File: src/rtl/mc_ctrl_unit_pkg.sv
// Shared types for the multi-cycle control unit: FSM states, opcodes, ALU ops, immediate formats.
// Latency: n/a (declarations only).
// Backpressure: n/a.
package ctrl_pkg;

    typedef enum logic [2:0] {
        ST_FETCH  = 3'd0,
        ST_DECODE = 3'd1,
        ST_EXEC   = 3'd2,
        ST_MEM    = 3'd3,
        ST_WB     = 3'd4,
        ST_TRAP   = 3'd5
    } ctrl_state_t;

    localparam logic [6:0] OP_IMM = 7'b0010011;
    localparam logic [6:0] OP     = 7'b0110011;
    localparam logic [6:0] LOAD   = 7'b0000011;
    localparam logic [6:0] STORE  = 7'b0100011;
    localparam logic [6:0] BRANCH = 7'b1100011;

    typedef enum logic [2:0] {
        ALU_ADD = 3'b000,
        ALU_SUB = 3'b001
    } alu_op_t;

    typedef enum logic [1:0] {
        IMM_NONE = 2'd0,
        IMM_I    = 2'd1,
        IMM_S    = 2'd2,
        IMM_B    = 2'd3
    } imm_fmt_t;

    // Immediate layout implied by the opcode; R-type and unknown opcodes carry none.
    function automatic imm_fmt_t imm_fmt(input logic [6:0] opcode);
        case (opcode)
            OP_IMM, LOAD: return IMM_I;
            STORE:        return IMM_S;
            BRANCH:       return IMM_B;
            default:      return IMM_NONE;
        endcase
    endfunction

endpackage

File: src/rtl/mc_ctrl_unit_if.sv
// Bus between the control unit and imem/dmem/datapath; retired exists only with CTRL_PERF_EN.
// Latency: n/a (wiring only).
// Backpressure: instr_valid stalls FETCH, mem_ready stalls MEM.
interface mc_ctrl_unit_if #(
    parameter int DATA_WIDTH = 32,
    parameter int CNT_WIDTH  = 32
);
    logic [DATA_WIDTH-1:0] instr;
    logic                  instr_valid;
    logic                  mem_ready;
    logic                  eq;
    logic                  ir_en;
    logic                  pc_en;
    logic                  PCsrc;
    logic                  RegWrite;
    logic [2:0]            ALUctrl;
    logic                  ALUsrc;
    logic [DATA_WIDTH-1:0] ImmOp;
    logic                  MemRead;
    logic                  MemWrite;
    logic                  ResultSrc;
    logic                  illegal;
    logic                  busy;
`ifdef CTRL_PERF_EN
    logic [CNT_WIDTH-1:0]  retired;
`endif

    modport ctrl (
        input  instr, instr_valid, mem_ready, eq,
        output ir_en, pc_en, PCsrc, RegWrite, ALUctrl, ALUsrc, ImmOp,
               MemRead, MemWrite, ResultSrc, illegal, busy
`ifdef CTRL_PERF_EN
        , output retired
`endif
    );

    modport dp (
        output instr, instr_valid, mem_ready, eq,
        input  ir_en, pc_en, PCsrc, RegWrite, ALUctrl, ALUsrc, ImmOp,
               MemRead, MemWrite, ResultSrc, illegal, busy
`ifdef CTRL_PERF_EN
        , input retired
`endif
    );

endinterface

File: src/rtl/mc_ctrl_unit_imm_ext.sv
// Builds the sign-extended byte-offset immediate from the instruction register.
// Latency: combinational.
// Backpressure: none.
module imm_ext
    import ctrl_pkg::*;
#(
    parameter int DATA_WIDTH = 32
) (
    input  logic [DATA_WIDTH-1:0] ir,
    input  imm_fmt_t              fmt,
    output logic [DATA_WIDTH-1:0] imm
);

    // Opcode, rs1 and funct3 fields never contribute to an immediate.
    logic unused_bits;
    assign unused_bits = ^{ir[19:12], ir[6:0]};

    // Reassemble the scattered fields and replicate ir[31] as the sign.
    always_comb begin
        imm = '0;
        case (fmt)
            IMM_I:   imm = {{(DATA_WIDTH-12){ir[31]}}, ir[31:20]};
            IMM_S:   imm = {{(DATA_WIDTH-12){ir[31]}}, ir[31:25], ir[11:7]};
            IMM_B:   imm = {{(DATA_WIDTH-13){ir[31]}}, ir[31], ir[7], ir[30:25], ir[11:8], 1'b0};
            default: imm = '0;
        endcase
    end

endmodule

File: src/rtl/mc_ctrl_unit.sv
// Multi-cycle RV32I-subset control FSM (FETCH/DECODE/EXEC/MEM/WB/TRAP); CTRL_PERF_EN adds a retire counter.
// Latency: branch 3, ALU 4, sw 4, lw 5 cycles minimum; outputs combinational from state and IR.
// Backpressure: holds in FETCH until instr_valid, holds in MEM until mem_ready; TRAP holds until reset.
module mc_ctrl_unit #(
    parameter int DATA_WIDTH = 32,
    parameter int CNT_WIDTH  = 32
) (
    input  logic         clk,
    input  logic         rst,
    mc_ctrl_unit_if.ctrl bus
);
    import ctrl_pkg::*;

    if (CNT_WIDTH < 1 || DATA_WIDTH < 32) begin : g_bad_param
        $error("mc_ctrl_unit: CNT_WIDTH must be >= 1 and DATA_WIDTH >= 32");
    end

    ctrl_state_t           state;
    ctrl_state_t           state_nxt;
    logic [DATA_WIDTH-1:0] ir;
    logic                  ir_en;
    logic                  pc_en;
    logic                  legal;

    logic [6:0] opcode;
    logic [2:0] funct3;
    logic [6:0] funct7;
    logic       is_op;
    logic       is_load;
    logic       is_store;
    logic       is_branch;

    assign opcode    = ir[6:0];
    assign funct3    = ir[14:12];
    assign funct7    = ir[31:25];
    assign is_op     = (opcode == OP);
    assign is_load   = (opcode == LOAD);
    assign is_store  = (opcode == STORE);
    assign is_branch = (opcode == BRANCH);

    imm_ext #(.DATA_WIDTH(DATA_WIDTH)) u_imm_ext (
        .ir  (ir),
        .fmt (imm_fmt(opcode)),
        .imm (bus.ImmOp)
    );

    // Only the exact funct3/funct7 encodings of the supported instructions are legal.
    always_comb begin
        legal = 1'b0;
        case (opcode)
            OP_IMM:       legal = (funct3 == 3'b000);
            OP:           legal = (funct3 == 3'b000) &&
                                  ((funct7 == 7'b0000000) || (funct7 == 7'b0100000));
            LOAD, STORE:  legal = (funct3 == 3'b010);
            BRANCH:       legal = (funct3[2:1] == 2'b00);
            default:      legal = 1'b0;
        endcase
    end

    // State sequencing; instr_valid and mem_ready are only looked at in their own states.
    always_comb begin
        state_nxt = state;
        case (state)
            ST_FETCH:  if (bus.instr_valid) state_nxt = ST_DECODE;
            ST_DECODE: state_nxt = legal ? ST_EXEC : ST_TRAP;
            ST_EXEC: begin
                if (is_branch)                state_nxt = ST_FETCH;
                else if (is_load || is_store) state_nxt = ST_MEM;
                else                          state_nxt = ST_WB;
            end
            ST_MEM:    if (bus.mem_ready) state_nxt = is_load ? ST_WB : ST_FETCH;
            ST_WB:     state_nxt = ST_FETCH;
            ST_TRAP:   state_nxt = ST_TRAP;
            default:   state_nxt = ST_FETCH;
        endcase
    end

    // State and instruction register; IR loads only on an accepted fetch.
    always_ff @(posedge clk or negedge rst) begin
        if (!rst) begin
            state <= ST_FETCH;
            ir    <= '0;
        end else begin
            state <= state_nxt;
            if (ir_en) ir <= bus.instr;
        end
    end

    // Datapath controls decoded from state and IR; eq is consulted only for branches in EXEC.
    always_comb begin
        ir_en         = 1'b0;
        pc_en         = 1'b0;
        bus.PCsrc     = 1'b0;
        bus.RegWrite  = 1'b0;
        bus.ALUctrl   = ALU_ADD;
        bus.ALUsrc    = 1'b0;
        bus.MemRead   = 1'b0;
        bus.MemWrite  = 1'b0;
        bus.ResultSrc = 1'b0;
        case (state)
            // Gating with rst keeps ir_en low while reset is asserted.
            ST_FETCH: ir_en = bus.instr_valid & rst;
            ST_EXEC: begin
                if (is_branch) begin
                    bus.ALUctrl = ALU_SUB;
                    pc_en       = 1'b1;
                    bus.PCsrc   = funct3[0] ? ~bus.eq : bus.eq;
                end else if (is_op) begin
                    bus.ALUctrl = funct7[5] ? ALU_SUB : ALU_ADD;
                end else begin
                    bus.ALUsrc  = 1'b1;
                end
            end
            ST_MEM: begin
                bus.MemRead  = is_load;
                bus.MemWrite = is_store;
                pc_en        = is_store & bus.mem_ready;
            end
            ST_WB: begin
                bus.RegWrite  = 1'b1;
                pc_en         = 1'b1;
                bus.ResultSrc = is_load;
            end
            default: ;
        endcase
    end

    assign bus.ir_en   = ir_en;
    assign bus.pc_en   = pc_en;
    assign bus.busy    = (state != ST_FETCH);
    assign bus.illegal = (state == ST_TRAP);

`ifdef CTRL_PERF_EN
    logic [CNT_WIDTH-1:0] retired_q;

    // One retire per pc_en pulse; wraps naturally at 2^CNT_WIDTH.
    always_ff @(posedge clk or negedge rst) begin
        if (!rst) retired_q <= '0;
        else if (pc_en) retired_q <= retired_q + {{(CNT_WIDTH-1){1'b0}}, 1'b1};
    end

    assign bus.retired = retired_q;
`endif

endmodule
File: src/flat_wrapper.sv
// flat-port wrapper written by rule: the top's interface ports become plain ports
module mc_ctrl_unit_flat import ctrl_pkg::*;
#(
    parameter int DATA_WIDTH = 32,
    parameter int CNT_WIDTH  = 32
)
  (clk, rst, bus_instr, bus_instr_valid, bus_mem_ready, bus_eq, bus_ir_en, bus_pc_en, bus_PCsrc, bus_RegWrite, bus_ALUctrl, bus_ALUsrc, bus_ImmOp, bus_MemRead, bus_MemWrite, bus_ResultSrc, bus_illegal, bus_busy);
  mc_ctrl_unit_if #(.DATA_WIDTH(DATA_WIDTH), .CNT_WIDTH(CNT_WIDTH)) bus_i ();
  input  logic clk;
  input  logic rst;
  input wire logic [$bits(bus_i.instr)-1:0] bus_instr;
  input wire logic [$bits(bus_i.instr_valid)-1:0] bus_instr_valid;
  input wire logic [$bits(bus_i.mem_ready)-1:0] bus_mem_ready;
  input wire logic [$bits(bus_i.eq)-1:0] bus_eq;
  output wire logic [$bits(bus_i.ir_en)-1:0] bus_ir_en;
  output wire logic [$bits(bus_i.pc_en)-1:0] bus_pc_en;
  output wire logic [$bits(bus_i.PCsrc)-1:0] bus_PCsrc;
  output wire logic [$bits(bus_i.RegWrite)-1:0] bus_RegWrite;
  output wire logic [$bits(bus_i.ALUctrl)-1:0] bus_ALUctrl;
  output wire logic [$bits(bus_i.ALUsrc)-1:0] bus_ALUsrc;
  output wire logic [$bits(bus_i.ImmOp)-1:0] bus_ImmOp;
  output wire logic [$bits(bus_i.MemRead)-1:0] bus_MemRead;
  output wire logic [$bits(bus_i.MemWrite)-1:0] bus_MemWrite;
  output wire logic [$bits(bus_i.ResultSrc)-1:0] bus_ResultSrc;
  output wire logic [$bits(bus_i.illegal)-1:0] bus_illegal;
  output wire logic [$bits(bus_i.busy)-1:0] bus_busy;
  assign bus_i.instr = bus_instr;
  assign bus_i.instr_valid = bus_instr_valid;
  assign bus_i.mem_ready = bus_mem_ready;
  assign bus_i.eq = bus_eq;
  assign bus_ir_en = bus_i.ir_en;
  assign bus_pc_en = bus_i.pc_en;
  assign bus_PCsrc = bus_i.PCsrc;
  assign bus_RegWrite = bus_i.RegWrite;
  assign bus_ALUctrl = bus_i.ALUctrl;
  assign bus_ALUsrc = bus_i.ALUsrc;
  assign bus_ImmOp = bus_i.ImmOp;
  assign bus_MemRead = bus_i.MemRead;
  assign bus_MemWrite = bus_i.MemWrite;
  assign bus_ResultSrc = bus_i.ResultSrc;
  assign bus_illegal = bus_i.illegal;
  assign bus_busy = bus_i.busy;
  mc_ctrl_unit #(.DATA_WIDTH(DATA_WIDTH), .CNT_WIDTH(CNT_WIDTH)) u_core (.clk(clk), .rst(rst), .bus(bus_i));
endmodule
File: config.mk
export PLATFORM = ihp-sg13g2
export DESIGN_NAME = mc_ctrl_unit_flat
export DESIGN_NICKNAME = d
export VERILOG_FILES = /design/src/rtl/mc_ctrl_unit_pkg.sv /design/src/rtl/mc_ctrl_unit_if.sv /design/src/rtl/mc_ctrl_unit_imm_ext.sv /design/src/rtl/mc_ctrl_unit.sv /design/src/flat_wrapper.sv
export SDC_FILE = /design/constraint.sdc
export NUM_CORES = 1
export LEC_CHECK = 0
export BUFFER_PORTS_ARGS = -buffer_cell sg13g2_buf_2
export CAP_MARGIN = 0
export CORE_ASPECT_RATIO = 1.5
export CORE_MARGIN = 18
export CORE_UTILIZATION = 40
export DETAILED_ROUTE_END_ITERATION = 10
export GPL_ROUTABILITY_DRIVEN = 0
export PLACE_DENSITY_LB_ADDON = 0.2
export SLEW_MARGIN = 15
export SYNTH_ARGS = -nofsm -noshare
export SYNTH_HDL_FRONTEND = slang
export SYNTH_SLANG_ARGS = --single-unit
File: constraint.sdc
create_clock -name clk -period 1.6 [get_ports clk]
set_clock_uncertainty 0.05 [all_clocks]
set_input_delay 0.32 -clock clk [delete_from_list [all_inputs] [get_ports clk]]
set_output_delay 0.32 -clock clk [all_outputs]
set_load 0.01 [all_outputs]
==> results of run 1 <==
placed cells by master, fill, tap and decap left out, drive strengths merged:
master / instances
mux2: 25
nor2: 11
or3: 3
buf: 108
a22oi: 5
a21oi: 8
xnor2: 1
nor3: 10
inv: 9
nand3: 2
nand3b: 2
tielo: 2
a21o: 4
a221oi: 1
and2: 9
and3: 1
nor4: 6
nor2b: 7
and4: 1
o21ai: 6
nand2b: 6
or2: 2
nand2: 5
dfrbpq: 30
or4: 3
metal layers:
layer	share of wire [%]	routed length, um	global-route usage, %	vias up
Metal4	1.0	69	0	0
Metal1	-	-	-	809
Metal2	56	3878	16.39	645
Metal5	0	0	0	-
Metal3	43	2976	9.142	17
final cells by class:
class,instances,area [sq um],share of cell area [%]
clock buffers,9,130.6,3.300
clock inverters,2,10.89,0.2750
inverters,7,38.10,0.9624
multi-input cells,118,1406,35.52
flip-flops and latches,30,1473,37.21
tie cells,2,14.52,0.3666
repair buffers,99,885.4,22.36
how the worst max path moves through the flow:
stage / start / endpoint / slack [ns] / cells after the start
after floorplan: u_core.ir[2]$_DFFE_PN0P_ / bus_ImmOp[13] / 0.19 / 5
after global placement: u_core.ir[2]$_DFFE_PN0P_ / bus_ImmOp[16] / 0.20 / 6
after detailed placement: u_core.ir[2]$_DFFE_PN0P_ / bus_ImmOp[13] / 0.18 / 6
after CTS: u_core.ir[6]$_DFFE_PN0P_ / bus_ALUctrl[0] / 0.02 / 5
after global routing: u_core.ir[3]$_DFFE_PN0P_ / bus_ImmOp[0] / 0.0009 / 6
final: u_core.ir[2]$_DFFE_PN0P_ / bus_pc_en / 0.10 / 6
power breakdown:
part,total (mW),switching [mW],internal (mW)
Sequential,1.59,0.168,1.43
Clock,0.380,0.171,0.209
Combinational,0.656,0.295,0.361
Total,2.63,0.634,2.00
stage by stage:
stage | setup slack (ns) | utilization, % | cells | instance area [sq um]
finish | 0.1034 | 51.95 | 267 | 3959
global route | 0.0009404 | 51.95 | 267 | 3959
CTS | 0.02274 | 51.40 | 265 | 3917
detailed placement | 0.1813 | 49.38 | 253 | 3763
global placement | 0.2005 | 49.38 | 253 | 3763
floorplan | 0.1947 | - | 186 | 3166
logic make-up after synthesis:
logic type      count (synthesis)  synth area share, %
mux                            25                14.42
simple gates                   68                21.43
other cells                     1               0.2298
xor+xnor                        1               0.4595
flops                          30                46.53
compound gates                 24                7.806
buf+inv                        36                9.133
worst min-delay path, cell delays in order:
cell	delay, ns
buf_2	0.06
nand2_1	0.03
o21ai_1	0.04
repair_timing:
action / 4_1_cts / 5_1_grt
gates resized for setup: 2 / 6
setup buffers: 1 / 2
cloned: 0 / 0
hold endpoints to repair: 0 / 0
setup endpoints to repair: 14 / 30
pin swaps: 1 / 4
sequential cells by signal, indices dropped and copies added, names as in the netlist:
register,flops
u_core.state,3
u_core.ir,27
==> impl_metrics.ini, run 1 <==
[routing]
vias = 1471
detail_route.wl_per_cell_um = 25.94
drt_iter0_drc = 81
routed_wl_um = 6925
avgViaCountPerCell = 5.509
ant_nets = 0
drc = 0
dr.pass1.iters = 4

[timing]
worst_pin_slew_ns = 0.2323
hold_viol_final = 0
slew_viol_final = 0
hold_ws_ns = 0.2121
max-slew-margin-rel_pct = 90.74
drv_fanout = 0
fin_crit_ns = 1.497
fin_crit_sh_pct = 93.54
rsz0062_at_grt = false
finalSetupViolations = 0
finalSetupTns_ns = 0
clock.fmax_mhz = 668.2

[synthesis]
synth_area_per_cell_sq_um = 17.07
yosysSeqAreaShare_pct = 46.53
synth_cell_types = 35
synth.most_common_cell = dfrbpq_1
synth_flop_cell = dfrbpq_1
yosysWarningCount = 1
synth_top_cells_by_area = dfrbpq_1, mux2_1, buf_1
syn_area_sq_um = 3159
synth_seq_cells = 30
netlist_instances = 185
ys_top_cells_by_count = dfrbpq_1, buf_1, mux2_1
synth_area_leader_cell = dfrbpq_1
synth.top_cell.area_share_pct = 46.53

[cells_and_area]
final_layout_size_suffix_gt1_share_pct = 38.95
finish.net_count = 304
antenna_cells = 0
syn_to_final_growth_pct = 25.33
fillerInstances = 454

[hold_path]
holdPathEnd = u_core.ir[7]$_DFFE_PN0P_
hp-start = bus_instr[7]
min_path_cells = 3
hold_path.class = in2reg

[setup_path]
regToRegStartpoint = u_core.state[2]$_DFFE_PN0P_
worstSetupPathType = reg2out
r2r_setup_slack_ns = 0.34
slowest_stage = or3_2
critPathCaptureType = output port
cp_top_family = simple AND/OR/NAND/NOR gates
ff2ff_path_depth = 4
cp_data_required_time_ns = 1.23
start_kind = register
reg2reg_to = u_core.ir[28]$_DFFE_PN0P_
cp.arrival_ns = 1.13
max_stage_delay_ns = 0.22
path_max_fanout = 8
path_buf_inv = 2
crit_chain = nand2b_2, buf_1, or3_2, o21ai_1, a21o_1, buf_2

[die]
rows = 28
tapCellCount = 0
die-width_um = 108.6
io_pins = 82
coreArea_sq_um = 7620
die_y_um = 144.8
dieArea_sq_um = 15720
start_util_pct = 41.45

[clocking]
insertion_delay_ns = 0.22
h-tree-depth = 3
cts_tree = done
cts_sinks = 30
cts_buffer_depth = 2
cts_root_buf = buf_4
ctsHoldBuffers = 0
numCtsBuffers = 9
cts.clk_slew.worst_paths_ns = 0.04

[run]
drv_cap = 0

[grt]
grt_antenna_before_repair = 0
gr-total-overflow = 0
grtUsageTotal_pct = 6.141
grt_max_degree = 9
grt_pass1_vias = 1525
grt_first_pass_wirelength_um = 10250

[power_and_ir_drop]
p_leak_nw = 249.2
power_per_cell_area_nw_per_um2 = 664.4
p_total_mw = 2.630
peakVddDrop_uv = 6419

[placement]
dp_hpwl_um = 5663
portBuffers = 74

[outcome]
status = finished clean
No activity file was read; power rests on OpenSTA's default activity.
==> run 2, diff against run 1 <==
- ABC_AREA: default -> 1
- CAP_MARGIN: 0 -> 15
==> run 2 against run 1 <==
Utilization grew 2.1 points. Clock power about the same. Worst setup slack worse by 0.0099 ns. Critical endpoint is now bus_ImmOp[23].
==> impl_metrics.ini, run 2 <==
[timing]
max-slew-margin-rel_pct = 90.73
hold_ws_ns = 0.2146
fin_crit_sh_pct = 94.16
fin_ws_ns = 0.09350
slew_viol_final = 0
clock.fmax_mhz = 663.8
finalSetupViolations = 0
hold_viol_final = 0
worst_pin_slew_ns = 0.2324
fin_crit_ns = 1.506
drv_fanout = 0

[grt]
grt_max_degree = 9
grt_first_pass_wirelength_um = 9432
gr-total-overflow = 0
grtUsageTotal_pct = 5.907
grt_pass1_vias = 1441
grt_antenna_before_repair = 0

[synthesis]
synth_top_cells_by_area = dfrbpq_1, mux2_1, nand2_1
synth_seq_cells = 30
ys_top_cells_by_count = dfrbpq_1, nand2_1, buf_1, inv_1, o21ai_1
yosysWarningCount = 1
netlist_instances = 197
synth.most_common_cell = dfrbpq_1
synth.top_cell.area_share_pct = 48.44
synth_area_leader_cell = dfrbpq_1
yosysSeqAreaShare_pct = 48.44
synth_flop_cell = dfrbpq_1
syn_area_sq_um = 3034
synth_cell_types = 28
synth_area_per_cell_sq_um = 15.40

[routing]
avgViaCountPerCell = 4.989
dr_wl_metal3_um = 2816
drc = 0
ant_nets = 0
routed_wl_um = 6351
wl_metal2_um = 3461
drt_iter0_drc = 59
highest_layer = Metal4
wl_metal4_um = 73
detail_route.wl_per_cell_um = 22.68
dr.pass1.iters = 4
vias = 1397

[cells_and_area]
syn_to_final_growth_pct = 28.23
top_register = u_core.ir
largest_register_ffs = 27
final_layout_size_suffix_gt1_share_pct = 40.36
antenna_cells = 0
finish.net_count = 317
layout_common_cells = buf_2, dfrbpq_1, nand2_1, inv_1
utilization_pct = 54.02
final_common_cell = buf_2
layout_top_registers = u_core.ir (27), u_core.state (3)

[die]
die-width_um = 107.1
io_pins = 82
rows = 27
die_y_um = 142.7
coreArea_sq_um = 7201
dieArea_sq_um = 15280
tapCellCount = 0
start_util_pct = 42.13

[setup_path]
path_max_fanout = 8
cp_data_required_time_ns = 1.23
r2r_setup_slack_ns = 0.33
critPathCaptureType = output port
cp.arrival_ns = 1.14
start_kind = register
worstSetupPathType = reg2out

[power_and_ir_drop]
peakVddDrop_uv = 6804
power_per_cell_area_nw_per_um2 = 687.2
p_total_mw = 2.673
p_leak_nw = 228.0

[run]
drv_cap = 0

[clocking]
h-tree-depth = 3
ctsHoldBuffers = 0
cts_sinks = 30
cts_buffer_depth = 2
numCtsBuffers = 9
cts_tree = done
cts.clk_slew.worst_paths_ns = 0.04
insertion_delay_ns = 0.21
cts_root_buf = buf_4

[placement]
portBuffers = 74
dp_hpwl_um = 5290
dp_slack_ns = 0.1525

[hold_path]
hold_path.class = in2reg

[outcome]
status = finished clean
==> run 2: kinds of logic after synthesis <==
group           count (synthesis)  synth area share, %
compound gates                 22                6.878
flops                          30                48.44
xor+xnor                        1               0.4785
buf+inv                        50                12.32
simple gates                   78                22.61
other cells                     1               0.2392
mux                            15                9.031
==> run 2: path summary, 6_finish.rpt <==
kind / from / to / depth (start not counted)
min in group asynchronous: rst / u_core.ir[14]$_DFFE_PN0P_ / 1
setup reg to reg: u_core.state[1]$_DFFE_PN0P_ / u_core.ir[0]$_DFFE_PN0P_ / 4
setup / recovery: u_core.ir[2]$_DFFE_PN0P_ / bus_ImmOp[23] / 10
max in group asynchronous: rst / u_core.ir[30]$_DFFE_PN0P_ / 3
hold reg to reg: u_core.ir[23]$_DFFE_PN0P_ / u_core.ir[23]$_DFFE_PN0P_ / 2
hold / removal: bus_instr[5] / u_core.ir[5]$_DFFE_PN0P_ / 3
==> run 2: layout make-up <==
class / instances / area, sq um
clock inverters: 2 / 10.89
repair buffers: 98 / 925.3
multi-input cells: 116 / 1196
tie cells: 2 / 14.52
clock buffers: 9 / 130.6
flip-flops and latches: 30 / 1477
inverters: 23 / 136.1
fillers: 430 / 3311
==> run 2: stage by stage <==
| stage | TNS [ns] | area [sq um] | instances |
|---|---|---|---|
| global route | -0.007067 | 3890 | 280 |
| CTS | 0 | 3812 | 276 |
| global placement | 0 | 3643 | 263 |
| detailed placement | 0 | 3643 | 263 |
| finish | 0 | 3890 | 280 |
| floorplan | 0 | 3041 | 198 |
==> run 2: critical path: stages (launching register included) <==
cell and delay [ns]:
dfrbpq_2 0.20, inv_4 0.03, nand2_2 0.06, nor3_2 0.12
nand2_2 0.07, inv_2 0.04, nor2_2 0.04, nor2b_2 0.10
buf_8 0.11, buf_8 0.07, buf_2 0.09
==> run 2: metal layers <==
metal / GRT usage (%) / up-vias
Metal1: - / 804
Metal2: 15.22 / 573
Metal3: 9.002 / 20
Metal4: 0.06289 / 0
Metal5: 0 / -
==> run 2: repair_timing <==
action / CTS / global route
setup buffers: 2 / 4
gates resized for setup: 2 / 13
pin swaps: 1 / 3
endpoints found under the hold margin: 0 / 0
setup endpoints to repair: 19 / 22
==> run 2: power breakdown <==
part / internal (mW) / switching [mW]
Combinational: 0.340 / 0.312
Clock: 0.209 / 0.171
Sequential: 1.51 / 0.135
==> run 3, diff against run 2 <==
- CELL_PAD_IN_SITES_DETAIL_PLACEMENT: default -> 0
- CELL_PAD_IN_SITES_GLOBAL_PLACEMENT: default -> 2
- CORE_UTILIZATION: 40 -> 29
==> run 3 against run 2 <==
First-iteration DRC count grew 12%. Final cell count up 0.71%. Critical path depth unchanged. Worst hold slack is essentially flat. Die area grew 26%. Clock power hardly changed. Design area up 0.19%. Worst setup slack improved by 0.014 ns. Non-clock buffer count increased by 2. Sequential power about the same.
==> impl_metrics.ini, run 3 (synthesis gave the netlist of run 2 again) <==
[outcome]
status = finished clean

[die]
io_pins = 82
tapCellCount = 0
die-width_um = 119.5
dieArea_sq_um = 19270
rows = 32
start_util_pct = 30.20
coreArea_sq_um = 10040
die_y_um = 161.3

[clocking]
h-tree-depth = 3
cts.clk_slew.worst_paths_ns = 0.04
cts_tree = done
cts_root_buf = buf_4
cts_buffer_depth = 2
insertion_delay_ns = 0.22
cts_sinks = 30
numCtsBuffers = 9

[setup_path]
reg2reg_to = u_core.ir[3]$_DFFE_PN0P_
startpoint = u_core.ir[2]$_DFFE_PN0P_
start_kind = register
cp.arrival_ns = 1.12
path_max_fanout = 8
critPathCaptureType = output port
ff2ff_path_depth = 6
cp_data_required_time_ns = 1.23
regToRegStartpoint = u_core.state[1]$_DFFE_PN0P_
worstSetupPathType = reg2out
r2r_setup_slack_ns = 0.37
slowest_stage = dfrbpq_2
max_stage_delay_ns = 0.20
cp_top_family = simple AND/OR/NAND/NOR gates
crit_chain = inv_4, nand2_2, nor3_2, nand2_2, inv_1, nor2_2, nor2b_2, buf_8, buf_8, buf_2
path_buf_inv = 5

[grt]
grt_pass1_vias = 1538
grtUsageTotal_pct = 5.173
grt_antenna_before_repair = 0
grt_first_pass_wirelength_um = 10510
gr-total-overflow = 0
grt_max_degree = 9

[hold_path]
hp-start = bus_instr[24]
min_path_cells = 3
holdPathEnd = u_core.ir[24]$_DFFE_PN0P_
hold_path.class = in2reg

[timing]
clock.fmax_mhz = 670.0
finalSetupViolations = 0
worst_pin_slew_ns = 0.2097
rsz0062_at_grt = false
finalSetupTns_ns = 0
fin_crit_sh_pct = 93.28
slew_viol_final = 0
fin_crit_ns = 1.492
max-slew-margin-rel_pct = 91.64
hold_viol_final = 0
drv_fanout = 0

[routing]
avgViaCountPerCell = 4.957
ant_nets = 0
dr.pass1.iters = 4
routed_wl_um = 7021
drt_iter0_drc = 66
drc = 0
detail_route.wl_per_cell_um = 24.90
vias = 1398

[placement]
placed_cell_area_sq_um = 3661
portBuffers = 74
dp_hpwl_um = 5911

[run]
drv_cap = 0

[cells_and_area]
final_common_cell = buf_2
largest_register_ffs = 27
fillerInstances = 680
layout_common_cells = buf_2, dfrbpq_1, nand2_1, inv_1, buf_1
syn_to_final_growth_pct = 28.47
seq_area_sq_um = 1475
final_layout_size_suffix_gt1_share_pct = 39.72
antenna_cells = 0
multiInputGateArea_sq_um = 1196
top_register = u_core.ir
layout_top_registers = u_core.ir (27), u_core.state (3)
design_area_sq_um = 3897
finish.net_count = 319

[power_and_ir_drop]
power_per_cell_area_nw_per_um2 = 689.0
peakVddDrop_uv = 5616
p_leak_nw = 400.8
## run 3: cell types whose count changed in the layout (fill, tap and decap cells not counted)
cell / before / now
buf_1: 18 / 19
buf_4: 11 / 10
dfrbpq_2: 4 / 3
dfrbpq_1: 26 / 27
inv_2: 3 / 2
buf_2: 74 / 76
inv_1: 21 / 22
## run 3: worst min-delay path: stages
cell and delay [ns]:
buf_2 0.06, nand2_1 0.03, o21ai_1 0.04
## run 3: where the power goes
group	internal, mW	switching (mW)
Sequential	1.50	0.134
Clock	0.209	0.174
Combinational	0.342	0.323
## run 3: worst max-delay path by stage
stage | slack, ns | cells past startpoint | endpoint
2_1_floorplan | 0.06 | 7 | bus_ImmOp[13]
3_3_place_gp | 0.17 | 9 | bus_ImmOp[20]
3_5_place_dp | 0.15 | 8 | bus_ImmOp[26]
4_1_cts | 0.0006 | 9 | bus_PCsrc
5_1_grt | 0.0007 | 10 | bus_ImmOp[26]
6_report | 0.11 | 10 | bus_ImmOp[26]
## run 3: layer usage
layer   vias up  wire (um)  global-route usage [%]
Metal1      810          -                       -
Metal2      582       3863                   12.83
Metal3        6       3127                   8.332
Metal4        0         30                       0
Metal5        -          0                       0
## run 3: stage by stage
stage / cells / hold slack, ns / worst slack (ns) / util [%] / power, mW
6_report: 282 / 0.2149 / 0.1076 / 38.80 / 2.685
3_5_place_dp: 266 / 0.2515 / 0.1498 / 36.45 / 2.302
5_1_grt: 282 / 0.1941 / 0.0006989 / 38.80 / 2.858
3_3_place_gp: 266 / 0.2501 / 0.1699 / 36.45 / 2.293
4_1_cts: 279 / 0.2054 / 0.0005748 / 38.22 / 2.696
2_1_floorplan: 198 / 0.2314 / 0.05749 / - / 2.065
## run 3: layout make-up
class | count | area share, %
timing repair buffer | 100 | 24.02
inverter | 23 | 3.445
clock buffer | 9 | 3.352
sequential | 30 | 37.85
multi-input combinational | 116 | 30.68
tie | 2 | 0.3724
clock inverter | 2 | 0.2793
## run 3: timing repair
action / 4_1_cts / 5_1_grt
pin swaps: 0 / 3
hold buffers: 0 / 0
setup buffers: 2 / 3
gates resized for setup: 3 / 10
endpoints found under the setup margin: 19 / 23
